`config.mk`:
```
export PLATFORM = asap7
export DESIGN_NAME = dfh_csr_responder_flat
export DESIGN_NICKNAME = d
export VERILOG_FILES = /design/src/rtl/dfh_csr_responder_pkg.sv /design/src/rtl/dfh_csr_responder_if.sv /design/src/rtl/dfh_csr_responder_regfile.sv /design/src/rtl/dfh_csr_responder.sv /design/src/flat_wrapper.sv
export SDC_FILE = /design/constraint.sdc
export NUM_CORES = 1
export LEC_CHECK = 0
export ABC_AREA = 1
export BUFFER_PORTS_ARGS = -buffer_cell BUFx2_ASAP7_75t_R
export CAP_MARGIN = 20
export CORE_MARGIN = 1.2
export CORE_UTILIZATION = 57
export CORNER = WC
export CTS_CLUSTER_SIZE = 10
export DETAILED_ROUTE_END_ITERATION = 10
export PLACE_DENSITY = 0.83
export SYNTH_ARGS = -nofsm -noshare
export SYNTH_HDL_FRONTEND = slang
export SYNTH_HIERARCHICAL = 1
export SYNTH_MINIMUM_KEEP_SIZE = 0
export SYNTH_SLANG_ARGS = --single-unit
export TNS_END_PERCENT = 10
```
`constraint.sdc`:
```
# times in ps, capacitances in fF
create_clock -name clk -period 530 [get_ports clk]
set_input_delay 79.5 -clock clk [delete_from_list [all_inputs] [get_ports clk]]
set_output_delay 79.5 -clock clk [all_outputs]
set_load 5 [all_outputs]
```
`src/rtl/dfh_csr_responder_pkg.sv`:
```
// Shared types and constants for the DFH CSR responder: DFH header layout,
// fixed register offsets, AXI response codes and channel FSM states.
package dfh_csr_pkg;

    typedef struct packed {
        logic [3:0]  feature_type;
        logic [18:0] rsvd;
        logic        eol;
        logic [23:0] next_offset;
        logic [3:0]  rev;
        logic [11:0] id;
    } dfh_t;

    localparam int unsigned DFH_ADDR    = 'h0;
    localparam int unsigned GUID_L_ADDR = 'h8;
    localparam int unsigned GUID_H_ADDR = 'h10;

    localparam logic [3:0] DFH_FEATURE_TYPE = 4'h1;

    localparam logic [1:0] RESP_OKAY   = 2'b00;
    localparam logic [1:0] RESP_SLVERR = 2'b10;

    typedef enum logic {W_IDLE, W_RESP} w_state_e;
    typedef enum logic {R_IDLE, R_RESP} r_state_e;

    // Assemble the DFH word from the per-instance feature fields.
    function automatic dfh_t make_dfh(input logic [11:0] id,
                                      input logic [3:0]  rev,
                                      input logic [23:0] next_offset,
                                      input logic        eol);
        dfh_t d;
        d.feature_type = DFH_FEATURE_TYPE;
        d.rsvd         = '0;
        d.eol          = eol;
        d.next_offset  = next_offset;
        d.rev          = rev;
        d.id           = id;
        return d;
    endfunction

endpackage

```
`src/rtl/dfh_csr_responder_if.sv`:
```
// AXI4-Lite (64-bit data) bus bundle between the MMIO fabric and the
// DFH CSR responder.
interface dfh_csr_responder_if #(
    parameter int ADDR_W = 16
) ();
    logic              awvalid;
    logic              awready;
    logic [ADDR_W-1:0] awaddr;
    logic              wvalid;
    logic              wready;
    logic [63:0]       wdata;
    logic [7:0]        wstrb;
    logic              bvalid;
    logic              bready;
    logic [1:0]        bresp;
    logic              arvalid;
    logic              arready;
    logic [ADDR_W-1:0] araddr;
    logic              rvalid;
    logic              rready;
    logic [63:0]       rdata;
    logic [1:0]        rresp;

    modport master (
        output awvalid, awaddr, wvalid, wdata, wstrb, bready, arvalid, araddr, rready,
        input  awready, wready, bvalid, bresp, arready, rvalid, rdata, rresp
    );

    modport slave (
        input  awvalid, awaddr, wvalid, wdata, wstrb, bready, arvalid, araddr, rready,
        output awready, wready, bvalid, bresp, arready, rvalid, rdata, rresp
    );
endinterface

```
`src/rtl/dfh_csr_responder_regfile.sv`:
```
// Register file for one DFH feature: address decode, read mux and the
// byte-strobed scratch register. Only addr[ADDR_W-1:3] takes part in decode.
// Optional: DFH_CSR_SLVERR_EN makes unmapped reads and writes to unmapped or
// read-only offsets answer SLVERR instead of OKAY.
module dfh_csr_regfile
    import dfh_csr_pkg::*;
#(
    parameter int                ADDR_W          = 16,
    parameter logic [127:0]      FEATURE_GUID    = 128'h0,
    parameter logic [ADDR_W-1:0] SCRATCH_ADDR    = 'h18,
    parameter logic [63:0]       SCRATCH_RESET   = 64'h0,
    parameter logic [11:0]       FEATURE_ID      = 12'h0,
    parameter logic [3:0]        FEATURE_REV     = 4'h0,
    parameter logic [23:0]       NEXT_DFH_OFFSET = 24'h0,
    parameter logic              END_OF_LIST     = 1'b1
) (
    input  logic              clk,
    input  logic              rst_n,
    input  logic              we,
    input  logic [ADDR_W-1:0] waddr,
    input  logic [63:0]       wdata,
    input  logic [7:0]        wstrb,
    input  logic [ADDR_W-1:0] raddr,
    output logic [63:0]       rdata,
    output logic [1:0]        rresp,
    output logic [1:0]        bresp,
    output logic [63:0]       scratch
);

    localparam int IW = ADDR_W - 3;

    localparam logic [IW-1:0] DFH_IDX    = IW'(DFH_ADDR >> 3);
    localparam logic [IW-1:0] GUID_L_IDX = IW'(GUID_L_ADDR >> 3);
    localparam logic [IW-1:0] GUID_H_IDX = IW'(GUID_H_ADDR >> 3);
    localparam logic [IW-1:0] SCR_IDX    = SCRATCH_ADDR[ADDR_W-1:3];

    localparam dfh_t DFH_VAL = make_dfh(FEATURE_ID, FEATURE_REV, NEXT_DFH_OFFSET, END_OF_LIST);

    // The scratch register must not alias the fixed header words.
    if ((SCRATCH_ADDR[2:0] != 3'b000) || (SCR_IDX == DFH_IDX) ||
        (SCR_IDX == GUID_L_IDX) || (SCR_IDX == GUID_H_IDX)) begin : g_bad_scratch_addr
        $error("dfh_csr_regfile: SCRATCH_ADDR must be 8-aligned and distinct from 'h0/'h8/'h10");
    end

    logic [IW-1:0] ridx;
    logic [IW-1:0] widx;
    logic          wr_scratch;
    logic [63:0]   scratch_q;
    logic          unused_addr_bits;

    assign ridx             = raddr[ADDR_W-1:3];
    assign widx             = waddr[ADDR_W-1:3];
    assign wr_scratch       = (widx == SCR_IDX);
    assign unused_addr_bits = ^{waddr[2:0], raddr[2:0]};
    assign scratch          = scratch_q;

    // Scratch register: reloads on reset, otherwise updates the strobed lanes on a committed write.
    always_ff @(posedge clk) begin
        if (!rst_n) begin
            scratch_q <= SCRATCH_RESET;
        end else if (we && wr_scratch) begin
            for (int i = 0; i < 8; i++) begin
                if (wstrb[i]) scratch_q[8*i +: 8] <= wdata[8*i +: 8];
            end
        end
    end

    // Read mux; the scratch value seen here is pre-write when a write commits on the same edge.
    always_comb begin
        rdata = '0;
        rresp = RESP_OKAY;
        if (ridx == DFH_IDX) begin
            rdata = DFH_VAL;
        end else if (ridx == GUID_L_IDX) begin
            rdata = FEATURE_GUID[63:0];
        end else if (ridx == GUID_H_IDX) begin
            rdata = FEATURE_GUID[127:64];
        end else if (ridx == SCR_IDX) begin
            rdata = scratch_q;
        end else begin
`ifdef DFH_CSR_SLVERR_EN
            rresp = RESP_SLVERR;
`else
            rresp = RESP_OKAY;
`endif
        end
    end

    // Write response: only the scratch register is writable.
    always_comb begin
`ifdef DFH_CSR_SLVERR_EN
        bresp = wr_scratch ? RESP_OKAY : RESP_SLVERR;
`else
        bresp = RESP_OKAY;
`endif
    end

endmodule

```
`src/rtl/dfh_csr_responder.sv`:
```
// AXI4-Lite MMIO responder for a single DFH feature (DFH word, 128-bit GUID,
// one scratch register). Holds independent write and read channel FSMs; the
// register file sits in dfh_csr_regfile.
// Optional: DFH_CSR_SLVERR_EN enables SLVERR responses for unmapped/read-only
// accesses (see dfh_csr_regfile).
module dfh_csr_responder
    import dfh_csr_pkg::*;
#(
    parameter int                ADDR_W          = 16,
    parameter logic [127:0]      FEATURE_GUID    = 128'h0,
    parameter logic [ADDR_W-1:0] SCRATCH_ADDR    = 'h18,
    parameter logic [63:0]       SCRATCH_RESET   = 64'h0,
    parameter logic [11:0]       FEATURE_ID      = 12'h0,
    parameter logic [3:0]        FEATURE_REV     = 4'h0,
    parameter logic [23:0]       NEXT_DFH_OFFSET = 24'h0,
    parameter logic              END_OF_LIST     = 1'b1
) (
    input  logic               clk,
    input  logic               rst_n,
    dfh_csr_responder_if.slave bus,
    output logic [63:0]        scratch_o
);

    w_state_e          w_state;
    w_state_e          w_next;
    logic              aw_held;
    logic              w_held;
    logic [ADDR_W-1:0] aw_addr;
    logic [63:0]       w_data;
    logic [7:0]        w_strb;
    logic [1:0]        bresp_q;
    logic              commit;
    logic              aw_fire;
    logic              w_fire;

    r_state_e          r_state;
    r_state_e          r_next;
    logic [63:0]       rdata_q;
    logic [1:0]        rresp_q;
    logic              ar_fire;

    logic [63:0]       rf_rdata;
    logic [1:0]        rf_rresp;
    logic [1:0]        rf_bresp;

    dfh_csr_regfile #(
        .ADDR_W          (ADDR_W),
        .FEATURE_GUID    (FEATURE_GUID),
        .SCRATCH_ADDR    (SCRATCH_ADDR),
        .SCRATCH_RESET   (SCRATCH_RESET),
        .FEATURE_ID      (FEATURE_ID),
        .FEATURE_REV     (FEATURE_REV),
        .NEXT_DFH_OFFSET (NEXT_DFH_OFFSET),
        .END_OF_LIST     (END_OF_LIST)
    ) u_regfile (
        .clk     (clk),
        .rst_n   (rst_n),
        .we      (commit),
        .waddr   (aw_addr),
        .wdata   (w_data),
        .wstrb   (w_strb),
        .raddr   (bus.araddr),
        .rdata   (rf_rdata),
        .rresp   (rf_rresp),
        .bresp   (rf_bresp),
        .scratch (scratch_o)
    );

    assign aw_fire = bus.awvalid && bus.awready;
    assign w_fire  = bus.wvalid && bus.wready;
    assign ar_fire = bus.arvalid && bus.arready;

    // Write FSM state register.
    always_ff @(posedge clk) begin
        if (!rst_n) w_state <= W_IDLE;
        else        w_state <= w_next;
    end

    // Write FSM next state and channel outputs; a ready drops once its beat is latched.
    always_comb begin
        w_next      = w_state;
        commit      = 1'b0;
        bus.awready = 1'b0;
        bus.wready  = 1'b0;
        bus.bvalid  = 1'b0;
        bus.bresp   = bresp_q;
        case (w_state)
            W_IDLE: begin
                bus.awready = !aw_held;
                bus.wready  = !w_held;
                if (aw_held && w_held) begin
                    commit = 1'b1;
                    w_next = W_RESP;
                end
            end
            W_RESP: begin
                bus.bvalid = 1'b1;
                if (bus.bready) w_next = W_IDLE;
            end
            default: w_next = W_IDLE;
        endcase
    end

    // AW/W capture latches and the response code sampled at commit.
    always_ff @(posedge clk) begin
        if (!rst_n) begin
            aw_held <= 1'b0;
            w_held  <= 1'b0;
            aw_addr <= '0;
            w_data  <= '0;
            w_strb  <= '0;
            bresp_q <= RESP_OKAY;
        end else begin
            if (aw_fire) begin
                aw_held <= 1'b1;
                aw_addr <= bus.awaddr;
            end
            if (w_fire) begin
                w_held <= 1'b1;
                w_data <= bus.wdata;
                w_strb <= bus.wstrb;
            end
            if (commit) begin
                aw_held <= 1'b0;
                w_held  <= 1'b0;
                bresp_q <= rf_bresp;
            end
        end
    end

    // Read FSM state register.
    always_ff @(posedge clk) begin
        if (!rst_n) r_state <= R_IDLE;
        else        r_state <= r_next;
    end

    // Read FSM next state and channel outputs.
    always_comb begin
        r_next      = r_state;
        bus.arready = 1'b0;
        bus.rvalid  = 1'b0;
        bus.rdata   = rdata_q;
        bus.rresp   = rresp_q;
        case (r_state)
            R_IDLE: begin
                bus.arready = 1'b1;
                if (bus.arvalid) r_next = R_RESP;
            end
            R_RESP: begin
                bus.rvalid = 1'b1;
                if (bus.rready) r_next = R_IDLE;
            end
            default: r_next = R_IDLE;
        endcase
    end

    // Read data capture on the AR handshake; held until the R handshake.
    always_ff @(posedge clk) begin
        if (!rst_n) begin
            rdata_q <= '0;
            rresp_q <= RESP_OKAY;
        end else if (ar_fire) begin
            rdata_q <= rf_rdata;
            rresp_q <= rf_rresp;
        end
    end

endmodule

```
`src/flat_wrapper.sv`:
```
// flat-port wrapper written by rule: the top's interface ports become plain ports
module dfh_csr_responder_flat import dfh_csr_pkg::*;
#(
    parameter int                ADDR_W          = 16,
    parameter logic [127:0]      FEATURE_GUID    = 128'h0,
    parameter logic [ADDR_W-1:0] SCRATCH_ADDR    = 'h18,
    parameter logic [63:0]       SCRATCH_RESET   = 64'h0,
    parameter logic [11:0]       FEATURE_ID      = 12'h0,
    parameter logic [3:0]        FEATURE_REV     = 4'h0,
    parameter logic [23:0]       NEXT_DFH_OFFSET = 24'h0,
    parameter logic              END_OF_LIST     = 1'b1
)
  (clk, rst_n, scratch_o, bus_awvalid, bus_awaddr, bus_wvalid, bus_wdata, bus_wstrb, bus_bready, bus_arvalid, bus_araddr, bus_rready, bus_awready, bus_wready, bus_bvalid, bus_bresp, bus_arready, bus_rvalid, bus_rdata, bus_rresp);
  dfh_csr_responder_if #(.ADDR_W(ADDR_W)) bus_i ();
  input  logic clk;
  input  logic rst_n;
  output logic [63:0] scratch_o;
  input wire logic [$bits(bus_i.awvalid)-1:0] bus_awvalid;
  input wire logic [$bits(bus_i.awaddr)-1:0] bus_awaddr;
  input wire logic [$bits(bus_i.wvalid)-1:0] bus_wvalid;
  input wire logic [$bits(bus_i.wdata)-1:0] bus_wdata;
  input wire logic [$bits(bus_i.wstrb)-1:0] bus_wstrb;
  input wire logic [$bits(bus_i.bready)-1:0] bus_bready;
  input wire logic [$bits(bus_i.arvalid)-1:0] bus_arvalid;
  input wire logic [$bits(bus_i.araddr)-1:0] bus_araddr;
  input wire logic [$bits(bus_i.rready)-1:0] bus_rready;
  output wire logic [$bits(bus_i.awready)-1:0] bus_awready;
  output wire logic [$bits(bus_i.wready)-1:0] bus_wready;
  output wire logic [$bits(bus_i.bvalid)-1:0] bus_bvalid;
  output wire logic [$bits(bus_i.bresp)-1:0] bus_bresp;
  output wire logic [$bits(bus_i.arready)-1:0] bus_arready;
  output wire logic [$bits(bus_i.rvalid)-1:0] bus_rvalid;
  output wire logic [$bits(bus_i.rdata)-1:0] bus_rdata;
  output wire logic [$bits(bus_i.rresp)-1:0] bus_rresp;
  assign bus_i.awvalid = bus_awvalid;
  assign bus_i.awaddr = bus_awaddr;
  assign bus_i.wvalid = bus_wvalid;
  assign bus_i.wdata = bus_wdata;
  assign bus_i.wstrb = bus_wstrb;
  assign bus_i.bready = bus_bready;
  assign bus_i.arvalid = bus_arvalid;
  assign bus_i.araddr = bus_araddr;
  assign bus_i.rready = bus_rready;
  assign bus_awready = bus_i.awready;
  assign bus_wready = bus_i.wready;
  assign bus_bvalid = bus_i.bvalid;
  assign bus_bresp = bus_i.bresp;
  assign bus_arready = bus_i.arready;
  assign bus_rvalid = bus_i.rvalid;
  assign bus_rdata = bus_i.rdata;
  assign bus_rresp = bus_i.rresp;
  dfh_csr_responder #(.ADDR_W(ADDR_W), .FEATURE_GUID(FEATURE_GUID), .SCRATCH_ADDR(SCRATCH_ADDR), .SCRATCH_RESET(SCRATCH_RESET), .FEATURE_ID(FEATURE_ID), .FEATURE_REV(FEATURE_REV), .NEXT_DFH_OFFSET(NEXT_DFH_OFFSET), .END_OF_LIST(END_OF_LIST)) u_core (.clk(clk), .rst_n(rst_n), .bus(bus_i), .scratch_o(scratch_o));
endmodule
```
`asap7_excerpts/config.mk`:
```
# From asap7/config.mk (excerpt)
# The design's config.mk overrides what is set with ?=.
export DONT_USE_CELLS          = *x1p*_ASAP7* *xp*_ASAP7*
export DONT_USE_CELLS          += SDF* ICG*
export IO_PLACER_H             ?= M4
export IO_PLACER_V             ?= M5
export MIN_ROUTING_LAYER       ?= M2
export MIN_CLK_ROUTING_LAYER   ?= M4
export MAX_ROUTING_LAYER       ?= M7
```
`asap7_excerpts/tech.lef`:
```
# From asap7/lef/asap7_tech_1x_201209.lef (excerpt)
LAYER M2
  TYPE ROUTING ;
  DIRECTION HORIZONTAL ;
  WIDTH 0.018 ;
  PITCH 0.045 0.036 ;
END M2
LAYER M3
  TYPE ROUTING ;
  DIRECTION VERTICAL ;
  PITCH 0.036 ;
  WIDTH 0.018 ;
END M3
LAYER M4
  TYPE ROUTING ;
  DIRECTION HORIZONTAL ;
  PITCH 0.048 ;
  WIDTH 0.024 ;
END M4
LAYER M5
  TYPE ROUTING ;
  DIRECTION VERTICAL ;
  PITCH 0.048 ;
  WIDTH 0.024 ;
END M5
LAYER M6
  TYPE ROUTING ;
  DIRECTION HORIZONTAL ;
  PITCH 0.064 ;
  WIDTH 0.032 ;
END M6
LAYER M7
  TYPE ROUTING ;
  DIRECTION VERTICAL ;
  PITCH 0.064 ;
  WIDTH 0.032 ;
  TYPE ROUTING ;
  DIRECTION VERTICAL ;
END M7
# From asap7/lef/asap7sc7p5t_28_R_1x_220121a.lef (excerpt)
SITE asap7sc7p5t
  CLASS CORE ;
  SIZE 0.054 BY 0.270 ;
END asap7sc7p5t
```
`asap7_excerpts/setRC.tcl`:
```
# From asap7/setRC.tcl (excerpt)
# Resistance in kohm and capacitance in fF, per um of wire. Final timing uses extracted values instead.
set_layer_rc -layer M2 -resistance 4.62311E-02 -capacitance 1.84542E-01
set_layer_rc -layer M3 -resistance 3.63251E-02 -capacitance 1.53955E-01
set_layer_rc -layer M4 -resistance 2.03083E-02 -capacitance 1.89434E-01
set_layer_rc -layer M5 -resistance 1.93005E-02 -capacitance 1.71593E-01
set_layer_rc -layer M6 -resistance 1.18619E-02 -capacitance 1.76146E-01
set_layer_rc -layer M7 -resistance 1.25311E-02 -capacitance 1.47030E-01
set_wire_rc -signal -resistance 3.23151E-02 -capacitance 1.73323E-01
set_wire_rc -clock -resistance 5.13971E-02 -capacitance 1.44549E-01
```
`asap7_excerpts/cells.lib`:
```
/* An excerpt, not the whole library; the values are those that the flow read. It holds, for a
   selection of cell families, the type with the most instances after synthesis (run 1). Some cells
   of the worst setup path after layout (run 1) are included. Delay tables are given for some arcs
   of that path. The other tables are samples, cut to their first index points. All files have the
   units and conditions of the first. Other cells, attributes and tables are omitted. */
/* asap7/lib/NLDM/asap7sc7p5t_AO_RVT_SS_nldm_211120.lib.gz */
library (asap7sc7p5t_AO_RVT_SS_nldm_211120) {
  delay_model : table_lookup;
  capacitive_load_unit (1,ff);
  leakage_power_unit : "1pW";
  time_unit : "1ps";
  voltage_unit : "1V";
  nom_temperature : 100;
  nom_voltage : 0.63;
  operating_conditions (PVT_0P63V_100C) {
    process : 1;
    temperature : 100;
    voltage : 0.63;
  }
  lu_table_template (delay_template_7x7_x1) {
    variable_1 : input_net_transition;
    variable_2 : total_output_net_capacitance;
  }
  cell (AOI21x1_ASAP7_75t_R) {
    area : 0.11664;
    leakage_power () {
      value : 1808.77;
    }
    pin (Y) {
      direction : output;
      function : "(!A1 * !B) + (!A2 * !B)";
      max_capacitance : 23.04;
      timing () {
        related_pin : "A2";
        timing_sense : negative_unate;
        timing_type : combinational;
        cell_fall (delay_template_7x7_x1) {
          index_1 ("5, 10, 20, 40, 80, 160, 320");
          index_2 ("0.36, 0.72, 1.44, 2.88, 5.76, 11.52, 23.04");
          values ( \
            "9.17228, 10.7989, 14.006, 20.3367, 32.9258, 58.0341, 108.189", \
            "10.5141, 12.1533, 15.3691, 21.7282, 34.3128, 59.4333, 109.574", \
            "12.8582, 14.7071, 18.0327, 24.4116, 37.0325, 62.1217, 112.219", \
            "16.4604, 18.6395, 22.541, 29.6529, 42.3561, 67.3066, 117.723", \
            "21.5378, 24.4208, 29.4276, 37.9724, 52.5828, 78.2096, 128.611", \
            "28.1903, 32.1549, 38.9554, 50.2978, 68.5591, 98.1396, 150.36", \
            "37.0893, 42.5144, 51.7831, 67.3349, 91.6053, 128.979, 189.995" \
          );
        }
      }
    }
    pin (A1) {
      direction : input;
      capacitance : 1.02945;
      rise_capacitance : 1.02081;
      fall_capacitance : 1.02945;
    }
    pin (A2) {
      direction : input;
      capacitance : 0.885352;
      rise_capacitance : 0.885352;
      fall_capacitance : 0.883103;
    }
    pin (B) {
      direction : input;
      capacitance : 1.06635;
      rise_capacitance : 1.06635;
      fall_capacitance : 1.06424;
    }
  }
}
/* asap7/lib/NLDM/asap7sc7p5t_INVBUF_RVT_SS_nldm_220122.lib.gz */
library (asap7sc7p5t_INVBUF_RVT_SS_nldm_211120) {
  lu_table_template (delay_template_7x7_x1) {
    variable_1 : input_net_transition;
    variable_2 : total_output_net_capacitance;
  }
  cell (BUFx5_ASAP7_75t_R) {
    area : 0.11664;
    pin (Y) {
      direction : output;
      function : "A";
      max_capacitance : 184.32;
      timing () {
        related_pin : "A";
        timing_sense : positive_unate;
        timing_type : combinational;
        cell_fall (delay_template_7x7_x1) {
          index_1 ("5, 10, 20, 40, 80, 160, 320");
          index_2 ("2.88, 5.76, 11.52, 23.04, 46.08, 92.16, 184.32");
          values ( \
            "33.4945, 37.9218, 45.1187, 57.5431, 80.5742, 125.619, 215.286", \
            "35.1107, 39.5587, 46.786, 59.2075, 82.2489, 127.287, 216.998", \
            "38.6227, 43.0762, 50.3084, 62.7509, 85.7981, 130.853, 220.517", \
            "46.021, 50.4419, 57.6762, 70.1283, 93.1997, 138.243, 227.881", \
            "59.2103, 63.8142, 71.0839, 83.3676, 106.416, 151.456, 241.108", \
            "77.0526, 82.1227, 90.0061, 102.934, 126.181, 170.919, 260.514", \
            "100.507, 106.233, 115.04, 128.876, 152.679, 197.205, 287.159" \
          );
        }
      }
    }
    pin (A) {
      direction : input;
      capacitance : 0.587514;
      rise_capacitance : 0.58747;
      fall_capacitance : 0.587514;
    }
  }
  cell (INVx1_ASAP7_75t_R) {
    area : 0.04374;
    leakage_power () {
      value : 707.158;
    }
    pin (Y) {
      direction : output;
      function : "!A";
      max_capacitance : 46.08;
    }
    pin (A) {
      direction : input;
      capacitance : 0.578766;
      rise_capacitance : 0.578766;
      fall_capacitance : 0.578112;
    }
  }
}
/* asap7/lib/NLDM/asap7sc7p5t_OA_RVT_SS_nldm_211120.lib.gz */
library (asap7sc7p5t_OA_RVT_SS_nldm_211120) {
  power_lut_template (power_template_7x7_x1) {
    variable_1 : input_transition_time;
    variable_2 : total_output_net_capacitance;
  }
  cell (OAI21x1_ASAP7_75t_R) {
    area : 0.11664;
    leakage_power () {
      value : 1909.21;
    }
    pin (Y) {
      direction : output;
      function : "(!A1 * !A2) + (!B)";
      max_capacitance : 46.08;
      internal_power () {
        related_pin : "B";
        when : "(!A1 * A2)";
        rise_power (power_template_7x7_x1) {
          index_1 ("5, 10, 20");
          index_2 ("0.72, 1.44");
          values ( \
            "0.260313, 0.26357", \
            "0.255686, 0.258936", \
            "0.249446, 0.253824" \
          );
        }
      }
    }
    pin (A1) {
      direction : input;
      capacitance : 1.02824;
      rise_capacitance : 1.02824;
      fall_capacitance : 1.01848;
    }
    pin (A2) {
      direction : input;
      capacitance : 0.874367;
      rise_capacitance : 0.874367;
      fall_capacitance : 0.872499;
    }
    pin (B) {
      direction : input;
      capacitance : 1.16756;
      rise_capacitance : 1.16664;
      fall_capacitance : 1.16756;
    }
  }
}
/* asap7/lib/NLDM/asap7sc7p5t_SEQ_RVT_SS_nldm_220123.lib */
library (asap7sc7p5t_SEQ_RVT_SS_nldm_220123) {
  power_lut_template (passive_power_template_7x1) {
    variable_1 : input_transition_time;
  }
  cell (DFFHQNx1_ASAP7_75t_R) {
    area : 0.2916;
    leakage_power () {
      value : 3148.24;
    }
    pin (QN) {
      direction : output;
      function : "IQN";
      max_capacitance : 46.08;
    }
    pin (CLK) {
      direction : input;
      capacitance : 0.446638;
      rise_capacitance : 0.446567;
      fall_capacitance : 0.446638;
      internal_power () {
        when : "(!D * !QN)";
        fall_power (passive_power_template_7x1) {
          index_1 ("5, 10");
          values ( \
            "0.451302, 0.449199" \
          );
        }
      }
    }
    pin (D) {
      direction : input;
      capacitance : 0.524726;
      rise_capacitance : 0.524726;
      fall_capacitance : 0.518657;
    }
    ff (IQN,IQNN) {
      clocked_on : "CLK";
      next_state : "!D";
    }
  }
}
/* asap7/lib/NLDM/asap7sc7p5t_SIMPLE_RVT_SS_nldm_211120.lib.gz */
library (asap7sc7p5t_SIMPLE_RVT_SS_nldm_211120) {
  lu_table_template (delay_template_7x7_x1) {
    variable_1 : input_net_transition;
    variable_2 : total_output_net_capacitance;
  }
  cell (NOR2x1_ASAP7_75t_R) {
    area : 0.08748;
    leakage_power () {
      value : 1352.53;
    }
    pin (Y) {
      direction : output;
      function : "(!A * !B)";
      max_capacitance : 46.08;
      timing () {
        related_pin : "A";
        timing_sense : negative_unate;
        timing_type : combinational;
        cell_fall (delay_template_7x7_x1) {
          index_1 ("5, 10, 20, 40, 80, 160, 320");
          index_2 ("0.72, 1.44, 2.88, 5.76, 11.52, 23.04, 46.08");
          values ( \
            "12.0386, 15.6286, 22.8026, 36.8278, 64.767, 120.513, 231.886", \
            "13.7228, 17.4208, 24.5666, 38.6405, 66.4963, 122.243, 233.643", \
            "17.4058, 21.118, 28.2535, 42.3532, 70.3399, 125.952, 237.205", \
            "23.6587, 28.3449, 35.9602, 49.8647, 77.89, 133.478, 244.721", \
            "32.5823, 38.8807, 49.1963, 65.5221, 93.3472, 148.663, 259.699", \
            "45.3184, 54.0087, 68.5181, 90.6727, 124.382, 180.645, 290.304", \
            "63.9678, 75.7201, 95.4401, 126.185, 173.026, 242.659, 353.637" \
          );
        }
      }
    }
    pin (A) {
      direction : input;
      capacitance : 0.940205;
      rise_capacitance : 0.913092;
      fall_capacitance : 0.940205;
    }
    pin (B) {
      direction : input;
      capacitance : 0.955654;
      rise_capacitance : 0.955654;
      fall_capacitance : 0.953931;
    }
  }
}
```
# [Cells and area after synthesis (run 1), for the excerpt's cell types]
[synth_cell_usage] cell_type="INVx1" n=231 total_area_um2=10.104
[synth_cell_usage] cell_type="DFFHQNx1" n=224 total_area_um2=65.318
[synth_cell_usage] cell_type="OAI21x1" n=156 total_area_um2=18.196
[synth_cell_usage] cell_type="AOI21x1" n=135 total_area_um2=15.746
[synth_cell_usage] cell_type="NOR2x1" n=114 total_area_um2=9.973
[synth_cell_usage] cell_type="BUFx5" n=2 total_area_um2=0.233
[synth_cell_usage] cell_type="other types (18)" n=393 total_area_um2=45.854
[synth_cell_usage] cell_type="total" n=1255 total_area_um2=165.425

# [Cell delays on the worst setup path of the routed design (run 1)]
# With extracted wires. A load is pins plus wire; the timer also models wire resistance, so a delay can differ from the table's value at that load.
[layout_launch] path_type="register to register" launch_clock_arrival_ps=138.6
[layout_path_arcs] cell_type="DFFHQNx1" arc="CLK -> QN" edge_in_out="rise -> rise" input_wire_delay_ps=0.0 input_transition_ps=22.3 fanout=4 output_load_fF=4.87 arc_delay_ps=109.7
[layout_path_arcs] cell_type="NOR2x2" arc="B -> Y" edge_in_out="rise -> fall" input_wire_delay_ps=0.2 input_transition_ps=88.4 fanout=4 output_load_fF=4.73 arc_delay_ps=44.1
[layout_path_arcs] cell_type="NAND2x1" arc="B -> Y" edge_in_out="fall -> rise" input_wire_delay_ps=0.2 input_transition_ps=47.3 fanout=2 output_load_fF=1.59 arc_delay_ps=32.3
[layout_path_arcs] cell_type="INVx1" arc="A -> Y" edge_in_out="rise -> fall" input_wire_delay_ps=0.0 input_transition_ps=45.4 fanout=1 output_load_fF=0.97 arc_delay_ps=20.8
[layout_path_arcs] cell_type="NAND2x1" arc="B -> Y" edge_in_out="fall -> rise" input_wire_delay_ps=0.1 input_transition_ps=21.2 fanout=2 output_load_fF=1.89 arc_delay_ps=25.6
[layout_path_arcs] cell_type="NOR2x1" arc="A -> Y" edge_in_out="rise -> fall" input_wire_delay_ps=0.3 input_transition_ps=37.7 fanout=1 output_load_fF=0.99 arc_delay_ps=24.6
[layout_path_arcs] cell_type="NAND2x1" arc="A -> Y" edge_in_out="fall -> rise" input_wire_delay_ps=0.1 input_transition_ps=23.1 fanout=1 output_load_fF=1.04 arc_delay_ps=23.5
[layout_path_arcs] cell_type="NOR2x1" arc="B -> Y" edge_in_out="rise -> fall" input_wire_delay_ps=0.1 input_transition_ps=26.7 fanout=2 output_load_fF=1.33 arc_delay_ps=20.8
[layout_path_arcs] cell_type="BUFx5" arc="A -> Y" edge_in_out="fall -> fall" input_wire_delay_ps=0.0 input_transition_ps=28.7 fanout=35 output_load_fF=47.12 arc_delay_ps=71.8
[layout_path_arcs] cell_type="NAND3x1" arc="A -> Y" edge_in_out="fall -> rise" input_wire_delay_ps=29.9 input_transition_ps=149.0 fanout=1 output_load_fF=1.99 arc_delay_ps=61.0
[layout_path_arcs] cell_type="AOI21x1" arc="A2 -> Y" edge_in_out="rise -> fall" input_wire_delay_ps=0.5 input_transition_ps=70.7 fanout=1 output_load_fF=0.79 arc_delay_ps=23.5
[layout_capture] t_arrival_ps=628.0 t_required_ps=652.4 path_slack_ps=24.4

==> results of run 1 <==
==> worst max path at each step <==
| stage | to | slack, ps | cells after the start |
|---|---|---|---|
| finish | u_core/u_regfile/scratch[17]$_SDFFE_PN0P_ | 24 | 10 |
| global route | u_core/u_regfile/scratch[17]$_SDFFE_PN0P_ | 7 | 10 |
| global placement | u_core/u_regfile/scratch[26]$_SDFFE_PN0P_ | 41 | 11 |
| detailed placement | u_core/u_regfile/scratch[24]$_SDFFE_PN0P_ | 33 | 11 |
| floorplan | u_core/u_regfile/scratch[40]$_SDFFE_PN0P_ | 68 | 11 |
| CTS | u_core/u_regfile/scratch[24]$_SDFFE_PN0P_ | 25 | 11 |
==> routing by layer <==
| layer | global-route usage [%] | wire (um) |
|---|---|---|
| M2 | 26.2 | 1340 |
| M3 | 20.4 | 1550 |
| M4 | 2.52 | 310 |
| M5 | 2.58 | 150 |
| M6 | 0 | 0 |
| M7 | 0 | 0 |
==> timing repair <==
action,in CTS,in global routing
setup endpoints to repair,0,30
hold buffers,143,28
resized for setup,0,2
endpoints found under the hold margin,88,28
==> state kept, by name (all words and copies together) (netlist names) <==
register	cells
u_core/aw_addr	13
u_core/w_state	1
u_core/w_held	1
u_core/bus.rdata	64
u_core/w_strb	8
u_core/u_regfile/scratch	64
u_core/r_state	1
u_core/bus.bresp	2
u_core/aw_held	1
u_core/w_data	64
u_core/bus.rresp	2
==> final cells by class <==
| cell class | count | area, um^2 |
|---|---|---|
| Clock buffer | 40 | 5.76 |
| Fill cell | 1334 | 85.7 |
| Inverter | 237 | 10.6 |
| Multi-Input combinational cell | 693 | 78.6 |
| Sequential cell | 221 | 64.4 |
| Tap cell | 124 | 3.62 |
| Tie cell | 4 | 0.175 |
| Timing Repair Buffer | 442 | 33.2 |
==> report_power, final <==
group / total (mW) / internal [mW] / switching (mW) / leakage [nW]
clock network: 0.284 / 0.156 / 0.129 / 103
registers: 0.435 / 0.420 / 0.0141 / 596
logic: 0.196 / 0.0836 / 0.111 / 1620
total: 0.916 / 0.659 / 0.254 / 2320
==> worst reg2reg max path, delay by kind of cell, from the launching register on <==
family,cells,stage delay [ps]
AO/OA/AOI/OAI,1,24
buffers and inverters,2,93
AND/OR/NAND/NOR,7,263
flip-flops,1,110
==> per-stage QoR <==
step / worst slack (ps) / utilization (%)
2_1_floorplan: 67.8 / -
3_3_place_gp: 41.3 / 63.1
3_5_place_dp: 33.4 / 63.1
4_1_cts: 24.5 / 68.9
5_1_grt: 7.02 / 69.6
6_report: 24.4 / 69.6
==> impl_metrics.csv, run 1 <==
group,metric,value,unit
grt,grt_pass1_vias,10400,
worst_setup_path,cp-start-kind,"flip-flop",
yosys,synth.avg_cell_area,0.132,um^2
route,viasPerCell,6.31,
timing,relSlewSlack,24.4,%
yosys,synth_area,164,um^2
floorplanning,initial_core_util,58.0,%
hold_path,min_path_cells,4,
run,max_cap_violations,0,
grt,grt_start_max_net_pins,65,
timing,fmax,1.98,GHz
floorplanning,die_area,374,um^2
worst_setup_path,cpMaxStageDelayCell,"DFFHQNx1",
floorplanning,core,282,um^2
timing,period_share,95.4,%
worst_setup_path,cp_num_buf_inv,2,
placement,hpwl,2400,um
placement,place_area,178,um^2
floorplanning,boundaryPins,248,
route,drcViolationCount,0,
finish,antenna_cells,0,
worst_setup_path,reg2regPathDepth,10,
placement,gp_congestion,0.548,
floorplanning,die_y,19.3,um
worst_setup_path,required,652,ps
worst_setup_path,r2r_slack,24,ps
grt,grt_pass1_wl,5190,um
yosys,synth_warnings,34,
worst_setup_path,cpPeakStageDelay,110,ps
worst_setup_path,r2r-start,"u_core/aw_held$_SDFFE_PP0P_",
worst_setup_path,path_common_cell,"NAND2x1",
timing,worst_pin_slew,242,ps
outcome,status,"finished, final reports clean",
timing,fin_skew,10.4,ps
timing,tns,0,ps
timing,rsz0062_at_grt,"false",
worst_setup_path,endpoint_kind,"flip-flop",
route,vias,11100,
worst_setup_path,worstSetupPathType,"reg2reg",
finish,nets,1737,
worst_setup_path,crit_family,"simple AND/OR/NAND/NOR gates",
timing,period_minus_slack,506,ps
floorplanning,die_x,19.3,um
worst_setup_path,crit_arrival,628,ps
route,ant_nets,0,
grt,grtUsageTotal,10.6,%
clock_tree,cts_tree,"done",
clock_tree,cts_htree_levels,1,
timing,finalHoldViolCount,0,
clock_tree,clk_latency,140,ps
yosys,syn_inst,1240,
finish,final_common_cell,"BUFx2",
route,firstDrtPassIters,4,
finish,syn_to_final_growth,20.1,%
route,wire_per_inst,1.90,um
worst_setup_path,crit_start,"u_core/aw_held$_SDFFE_PP0P_",
timing,fin_hold_ws,7.97,ps
clock_tree,clkSinkCount,221,
clock_tree,root_buffer,"BUFx4",
route,finalWirelength,3350,um
pwr,power_density,4660,nW/um^2
pwr,finalPower,916,uW
grt,gr-total-overflow,0,
placement,dp_cells,1550,
floorplanning,row_count,62,
clock_tree,clockBufferDepth,3,
placement,numPortBuffers,241,
pwr,p_leak,2320,nW
pwr,ir_drop,1.87,mV
clock_tree,clkTransAtPathRegs,23,ps
clock_tree,cts_buffers,27,
finish,design_area,196,um^2
route,drt_iter0_drc,177,
worst_setup_path,crit_fanout,35,
worst_setup_path,worstPathCellList,"NOR2x2, NAND2x1, INVx1, NAND2x1, NOR2x1, NAND2x1, NOR2x1, BUFx5, NAND3x1, AOI21x1",
worst_setup_path,r2r-end,"u_core/u_regfile/scratch[17]$_SDFFE_PN0P_",
hold_path,hold_path.class,"in2reg",
hold_path,hp-start,"bus_wdata[31]",
finish,layout_common_cells,"BUFx2 (429), INVx1 (227), DFFHQNx1 (221), OAI21x1 (153), AOI21x1 (135)",
clock_tree,cts_setup_buffers,0,
timing,setup_viol,0,
finish,drive_above_1_share,43.1,%
timing,slew_viol_final,0,
finish,fin_cells,1761,
hold_path,whs_endpoint,"u_core/w_data[31]$_SDFFE_PN0P_",
(Power assumes the default switching activity.)
==> run 2: changes to the inputs <==
Settings changed: CORE_MARGIN 1.2 to 0.75.
Clock period 530 ps to 571 ps, I/O delays scaled along.
==> run 2 against run 1 <==
  * Via count decreased by 2.7%
  * Flip-flop and latch count unchanged
  * Sequential share of layout area increased by 0.82 points
  * Die area decreased by 9.1%
  * Global-route usage increased by 0.27 points
  * Hold slack improved by 0.79 ps
  * Routed wire length decreased by 7.0%
  * Critical path type unchanged
  * Critical endpoint is now u_core/u_regfile/scratch[20]$_SDFFE_PN0P_
  * Largest cell class unchanged
==> impl_metrics.csv, run 2 (synthesis gave the netlist of run 1 again) <==
group,metric,value,unit
worst_setup_path,cpMaxStageDelayCell,"DFFHQNx1",
worst_setup_path,crit_start,"u_core/aw_held$_SDFFE_PP0P_",
floorplanning,die_x,18.4,um
hold_path,hold_path.class,"in2reg",
run,max_cap_violations,0,
placement,numPortBuffers,241,
floorplanning,die_area,340,um^2
timing,period_share,87.7,%
grt,gr-total-overflow,0,
timing,slew_viol_final,0,
clock_tree,cts_buffers,27,
timing,fin_skew,10.2,ps
worst_setup_path,r2r_slack,70,ps
clock_tree,root_buffer,"BUFx4",
timing,setup_viol,0,
worst_setup_path,path_common_cell,"NAND2x1",
clock_tree,cts_setup_buffers,0,
clock_tree,clk_latency,141,ps
worst_setup_path,endpoint_kind,"flip-flop",
worst_setup_path,cp-start-kind,"flip-flop",
pwr,ir_drop,1.90,mV
finish,design_area,192,um^2
finish,regArea,64.4,um^2
timing,rsz0062_at_grt,"false",
placement,pre_cts_slack,84.0,ps
hold_path,hp-start,"bus_awaddr[14]",
route,finalWirelength,3110,um
timing,period_minus_slack,501,ps
pwr,power_density,4410,nW/um^2
worst_setup_path,worstSetupPathType,"reg2reg",
finish,final_common_cell,"BUFx2",
route,wire_per_inst,1.84,um
finish,antenna_cells,0,
grt,grt_pass1_vias,10100,
floorplanning,core,283,um^2
worst_setup_path,cp_num_buf_inv,3,
floorplanning,row_count,62,
grt,grt_pass1_wl,4930,um
worst_setup_path,crit_family,"simple AND/OR/NAND/NOR gates",
grt,grtUsageTotal,10.9,%
clock_tree,clockBufferDepth,3,
hold_path,min_path_cells,4,
clock_tree,cts_tree,"done",
worst_setup_path,r2r-start,"u_core/aw_held$_SDFFE_PP0P_",
worst_setup_path,crit_arrival,611,ps
timing,tns,0,ps
clock_tree,ctsResizeCount,0,
worst_setup_path,crit_fanout,24,
finish,nets,1672,
finish,layout_common_cells,"BUFx2 (365), INVx1 (227), DFFHQNx1 (221), OAI21x1 (153), AOI21x1 (135)",
worst_setup_path,crit_cells,11,
route,ant_nets,0,
placement,place_area,178,um^2
floorplanning,boundaryPins,248,
pwr,p_leak,2250,nW
route,drcViolationCount,0,
timing,worst_pin_slew,186,ps
route,drt_iter0_drc,135,
placement,hpwl,2270,um
finish,syn_to_final_growth,17.1,%
worst_setup_path,required,681,ps
clock_tree,clkSinkCount,221,
floorplanning,die_y,18.4,um
grt,grt_start_max_net_pins,49,
route,firstDrtPassIters,2,
finish,postLayoutCoreUtil,67.7,%
floorplanning,initial_core_util,57.8,%
route,vias,10800,
clock_tree,clkTransAtPathRegs,23,ps
worst_setup_path,reg2regPathDepth,11,
clock_tree,cts_htree_levels,1,
route,viasPerCell,6.38,
worst_setup_path,worstPathCellList,"NOR2x1, NAND2x1, INVx1, NAND2x1, INVx1, NAND2x1, NOR2x1, NAND2x2, BUFx3, OAI21x1, AOI21x1",
timing,finalHoldViolCount,0,
timing,relSlewSlack,42.0,%
finish,drive_above_1_share,40.6,%
finish,multiInputGateArea,78.5,um^2
placement,gp_congestion,0.561,
worst_setup_path,cpPeakStageDelay,101,ps
timing,setup_slack,70.3,ps
timing,fmax,2.00,GHz
outcome,status,"finished, final reports clean",
finish,nFillCells,1459,
[run 2: changes by cell type in the layout (fill, tap and decap cells not counted), sizes merged]
cell	previous run	this run
BUF	482	416
[run 2: worst paths after layout]
| kind | to |
|---|---|
| setup / recovery | u_core/u_regfile/scratch[20]$_SDFFE_PN0P_ |
| hold reg to reg | u_core/bus.bresp[1]$_SDFFE_PN0P_ |
| hold / removal | u_core/aw_addr[14]$_SDFFE_PN0P_ |
| setup reg to reg | u_core/u_regfile/scratch[20]$_SDFFE_PN0P_ |
[run 2: worst min-delay path, stage by stage]
cell,delay (ps)
BUFx2,23
BUFx2,28
OAI21x1,18
NOR2x1,15
[run 2: layer usage]
| metal | global-route usage, % | vias to the layer above | part of all wire, % | wire [um] |
|---|---|---|---|---|
| M1 | - | 4468 | - | - |
| M2 | 27.6 | 5617 | 41 | 1290 |
| M3 | 20.3 | 563 | 46 | 1420 |
| M4 | 2.88 | 159 | 9.1 | 284 |
| M5 | 2.57 | 0 | 3.7 | 115 |
| M6 | 0 | 0 | 0 | 0 |
| M7 | 0 | - | 0 | 0 |
[run 2: where the power goes]
group	internal, mW	leakage [nW]	switching [mW]
Combinational	0.0719	1550	0.101
Clock	0.146	105	0.120
Sequential	0.390	596	0.0128
Total	0.608	2250	0.233
[run 2: stage by stage]
step | hold WS [ps] | std cells | power [mW]
5_1_grt | -0.0651 | 1695 | 0.868
3_3_place_gp | 94.5 | 1546 | 0.576
4_1_cts | 0.346 | 1674 | 0.843
3_5_place_dp | 93.9 | 1546 | 0.578
2_1_floorplan | 95.7 | 1243 | 0.556
6_report | 8.76 | 1695 | 0.844
[run 2: area by class of cell]
type                    instances  share of cell area (%)
multi-input cells             693                    41.0
flip-flops and latches        221                    33.6
repair buffers                377                    14.9
inverters                     237                    5.53
clock buffers                  39                    3.01
well taps                     124                    1.89
tie cells                       4                  0.0913
[run 2: repair_timing]
item | CTS | global route
hold endpoints to repair | 87 | 21
hold buffers | 89 | 21
setup endpoints to repair | 0 | 0
==> run 3: changes to the inputs <==
--- a/config.mk
+++ b/config.mk
@@ -15,2 +15,3 @@
 export DETAILED_ROUTE_END_ITERATION = 10
+export GPL_ROUTABILITY_DRIVEN = 0
 export PLACE_DENSITY = 0.83
@@ -18,4 +19,2 @@
 export SYNTH_HDL_FRONTEND = slang
-export SYNTH_HIERARCHICAL = 1
-export SYNTH_MINIMUM_KEEP_SIZE = 0
 export SYNTH_SLANG_ARGS = --single-unit
--- a/constraint.sdc
+++ b/constraint.sdc
@@ -4,2 +4,2 @@
 set_output_delay 85.65 -clock clk [all_outputs]
-set_load 5 [all_outputs]
+set_load 0.5 [all_outputs]
==> run 3 against run 2 <==
  * Clock power barely moved
  * Combinational power fell by 47%
  * Sequential share of layout area rose by 0.11 points
  * Clock skew rose by 1.9 ps
  * Via count fell by 2.3%
  * Flip-flop and latch count fell by 4
  * Count of clock-buffer cells in the layout fell by 1
  * Final cell count fell by 0.12%
  * Non-clock buffer count fell by 83
  * Hold slack improved by 7.6 ps
  * Sequential power fell by 4%
  * Highest routed layer unchanged
==> impl_metrics.csv, run 3 <==
group,metric,value,unit
outcome,status,"finished, final reports clean",
run,max_cap_violations,0,
yosys,synth_area_leaders,"DFFHQNx1 (37%), NAND3x1 (12%), AOI21x1 (9.0%), INVx1 (8.7%), BUFx2 (5.8%)",
pwr,pwr-share-seq,51.7,%
yosys,yosysTopAreaCellShare,37.4,%
floorplanning,die_y,18.7,um
yosys,synth-seq-area-share,37.4,%
finish,syn_to_final_growth,10.8,%
yosys,synth.avg_cell_area,0.121,um^2
pwr,swShare,24.8,%
route,m4_length,268,um
yosys,ys_async_sr_fraction,0,%
route,ant_nets,0,
hold_path,hold_path.class,"in2reg",
clock_tree,root_buffer,"BUFx4",
timing,relSlewSlack,28.0,%
route,viasPerCell,6.24,
clock_tree,ctsResizeCount,0,
finish,nets,1667,
floorplanning,core,292,um^2
finish,layout_common_cells,"INVx1 (336), BUFx2 (273), DFFHQNx1 (217), AOI21x1 (130), NAND3x1 (129)",
route,wire_per_inst,1.69,um
timing,worst_pin_slew,230,ps
worst_setup_path,endpoint_kind,"flip-flop",
yosys,yosysTopAreaCell,"DFFHQNx1",
pwr,finalPower,745,uW
grt,grt_pass1_vias,10200,
finish,nFillCells,1485,
clock_tree,cts_tree,"done",
worst_setup_path,required,701,ps
worst_setup_path,crit_arrival,578,ps
yosys,ys_types,29,
finish,antenna_cells,0,
route,drt_iter0_drc,208,
timing,period_share,78.5,%
worst_setup_path,worstSetupPathType,"reg2reg",
timing,finalHoldViolCount,0,
timing,setup_slack,123,ps
yosys,netlist_top_cells_count,"INVx1 (337), DFFHQNx1 (217), BUFx2 (134)",
pwr,p_clk_share,35.8,%
grt,gr-total-overflow,0,
placement,pre_cts_slack,118,ps
clock_tree,clk_latency,144,ps
yosys,synth.most_common_cell,"INVx1",
route,vias,10600,
pwr,p_leak,2310,nW
finish,drive_above_1_share,32.2,%
pwr,power.switching,185,uW
floorplanning,die_area,351,um^2
route,m2_length,1070,um
grt,grt_start_max_net_pins,89,
grt,grtUsageTotal,9.93,%
floorplanning,die_x,18.7,um
clock_tree,clkTransAtPathRegs,23,ps
pwr,p_int,558,uW
timing,setup_viol,0,
worst_setup_path,crit_fanout,38,
clock_tree,cts_buffers,27,
placement,numPortBuffers,237,
grt,grt_pass1_wl,4620,um
route,wl_m3,1390,um
yosys,ys_ff_latch,217,
floorplanning,boundaryPins,248,
route,firstDrtPassIters,4,
clock_tree,cts_htree_levels,1,
timing,fmax,2.23,GHz
yosys,synth_ff_type,"DFFHQNx1",
pwr,power_density,3970,nW/um^2
yosys,syn_inst,1401,
timing,rsz0062_at_grt,"false",
timing,fin_skew,12.2,ps
route,drcViolationCount,0,
pwr,ir_drop,1.91,mV
clock_tree,clkSinkCount,217,
timing,period_minus_slack,448,ps
clock_tree,clockBufferDepth,3,
yosys,synth_area,169,um^2
timing,slew_viol_final,0,
placement,hpwl,2150,um
pwr,combPwrFrac,12.4,%
worst_setup_path,r2r_slack,123,ps
floorplanning,initial_core_util,57.9,%
yosys,synth_warnings,1,
timing,tns,0,ps
floorplanning,row_count,63,
finish,postLayoutCoreUtil,64.2,%
route,finalWirelength,2870,um
worst_setup_path,cp-start-kind,"flip-flop",
finish,final_common_cell,"INVx1",
[run 3: cell count changes in the layout (fill, tap and decap cells not counted), sizes merged, moves of 3 or more]
| cell | before | now |
|---|---|---|
| INV | 237 | 350 |
| NOR3 | 1 | 4 |
| BUF | 416 | 332 |
| AND2 | 90 | 75 |
| NOR2 | 161 | 78 |
| OA211 | 0 | 77 |
| OA21 | 66 | 1 |
| NAND2 | 10 | 85 |
| OAI21 | 153 | 64 |
| NAND3 | 71 | 130 |
| DFFHQN | 221 | 217 |
| AOI21 | 135 | 130 |
| AO21 | 1 | 12 |
[run 3: logic make-up (layout without fill, tap and decap cells)]
family | count (synthesis) | after routing | share of synthesized area [%]
buffers and inverters | 519 | 682 | 17.5
other | 1 | 4 | 0.0259
flip-flops | 217 | 217 | 37.4
AND/OR/NAND/NOR | 380 | 380 | 25.7
AO/OA/AOI/OAI | 284 | 284 | 19.4
[run 3: path summary, 6_finish.rpt]
check / depth (start not counted) / end / from
max reg2reg: 4 / u_core.w_strb[5]$_SDFFE_PN0P_ / u_core.w_state$_SDFF_PN0_
min: 4 / u_core.w_strb[0]$_SDFFE_PN0P_ / bus_wstrb[0]
min reg2reg: 2 / u_core.bus.rdata[40]$_SDFFE_PN0P_ / u_core.bus.rdata[40]$_SDFFE_PN0P_
max: 4 / u_core.w_strb[5]$_SDFFE_PN0P_ / u_core.w_state$_SDFF_PN0_
[run 3: layer usage]
metal / up-vias / share of wire (%) / track usage (%)
M1: 4500 / - / -
M2: 5404 / 37 / 21.5
M3: 488 / 48 / 20.9
M4: 171 / 9.3 / 3.16
M5: 0 / 4.8 / 2.85
M6: 0 / 0 / 0
M7: - / 0 / 0
[run 3: cell type report]
cell class	instances	area (um^2)	area share (%)
clock buffer	38	5.74	3.06
clock inverter	2	0.146	0.0778
inverter	348	15.5	8.24
multi-input combinational	664	76.3	40.7
sequential	217	63.3	33.8
tap	126	3.67	1.96
tie	4	0.175	0.0933
timing repair buffer	294	22.7	12.1
[run 3: power by group through the flow]
stage / clock, mW / combinational, mW / sequential [mW]
6_report: 0.267 / 0.0927 / 0.385
3_5_place_dp: 0 / 0.0915 / 0.397
2_1_floorplan: 0 / 0.0940 / 0.391
5_1_grt: 0.283 / 0.0980 / 0.386
4_1_cts: 0.270 / 0.0929 / 0.385
3_3_place_gp: 0 / 0.0904 / 0.397
[run 3: per-stage QoR]
step	area (um^2)	instances	hold slack (ps)
2_1_floorplan	169	1404	95.0
6_report	187	1693	16.4
5_1_grt	187	1693	3.97
3_5_place_dp	181	1639	98.7
3_3_place_gp	181	1639	98.6
4_1_cts	187	1692	2.86
[run 3: worst max-delay path, cell delays in order, from the launching register on]
cell	delay [ps]
DFFHQNx1	113
AND3x1	137
BUFx6f	87
NAND2x1	25
OA211x2	57
[run 3: timing repair]
action	CTS	global route
setup endpoints to repair	0	0
hold buffers	13	1
endpoints found under the hold margin	12	1
setup buffers	0	0
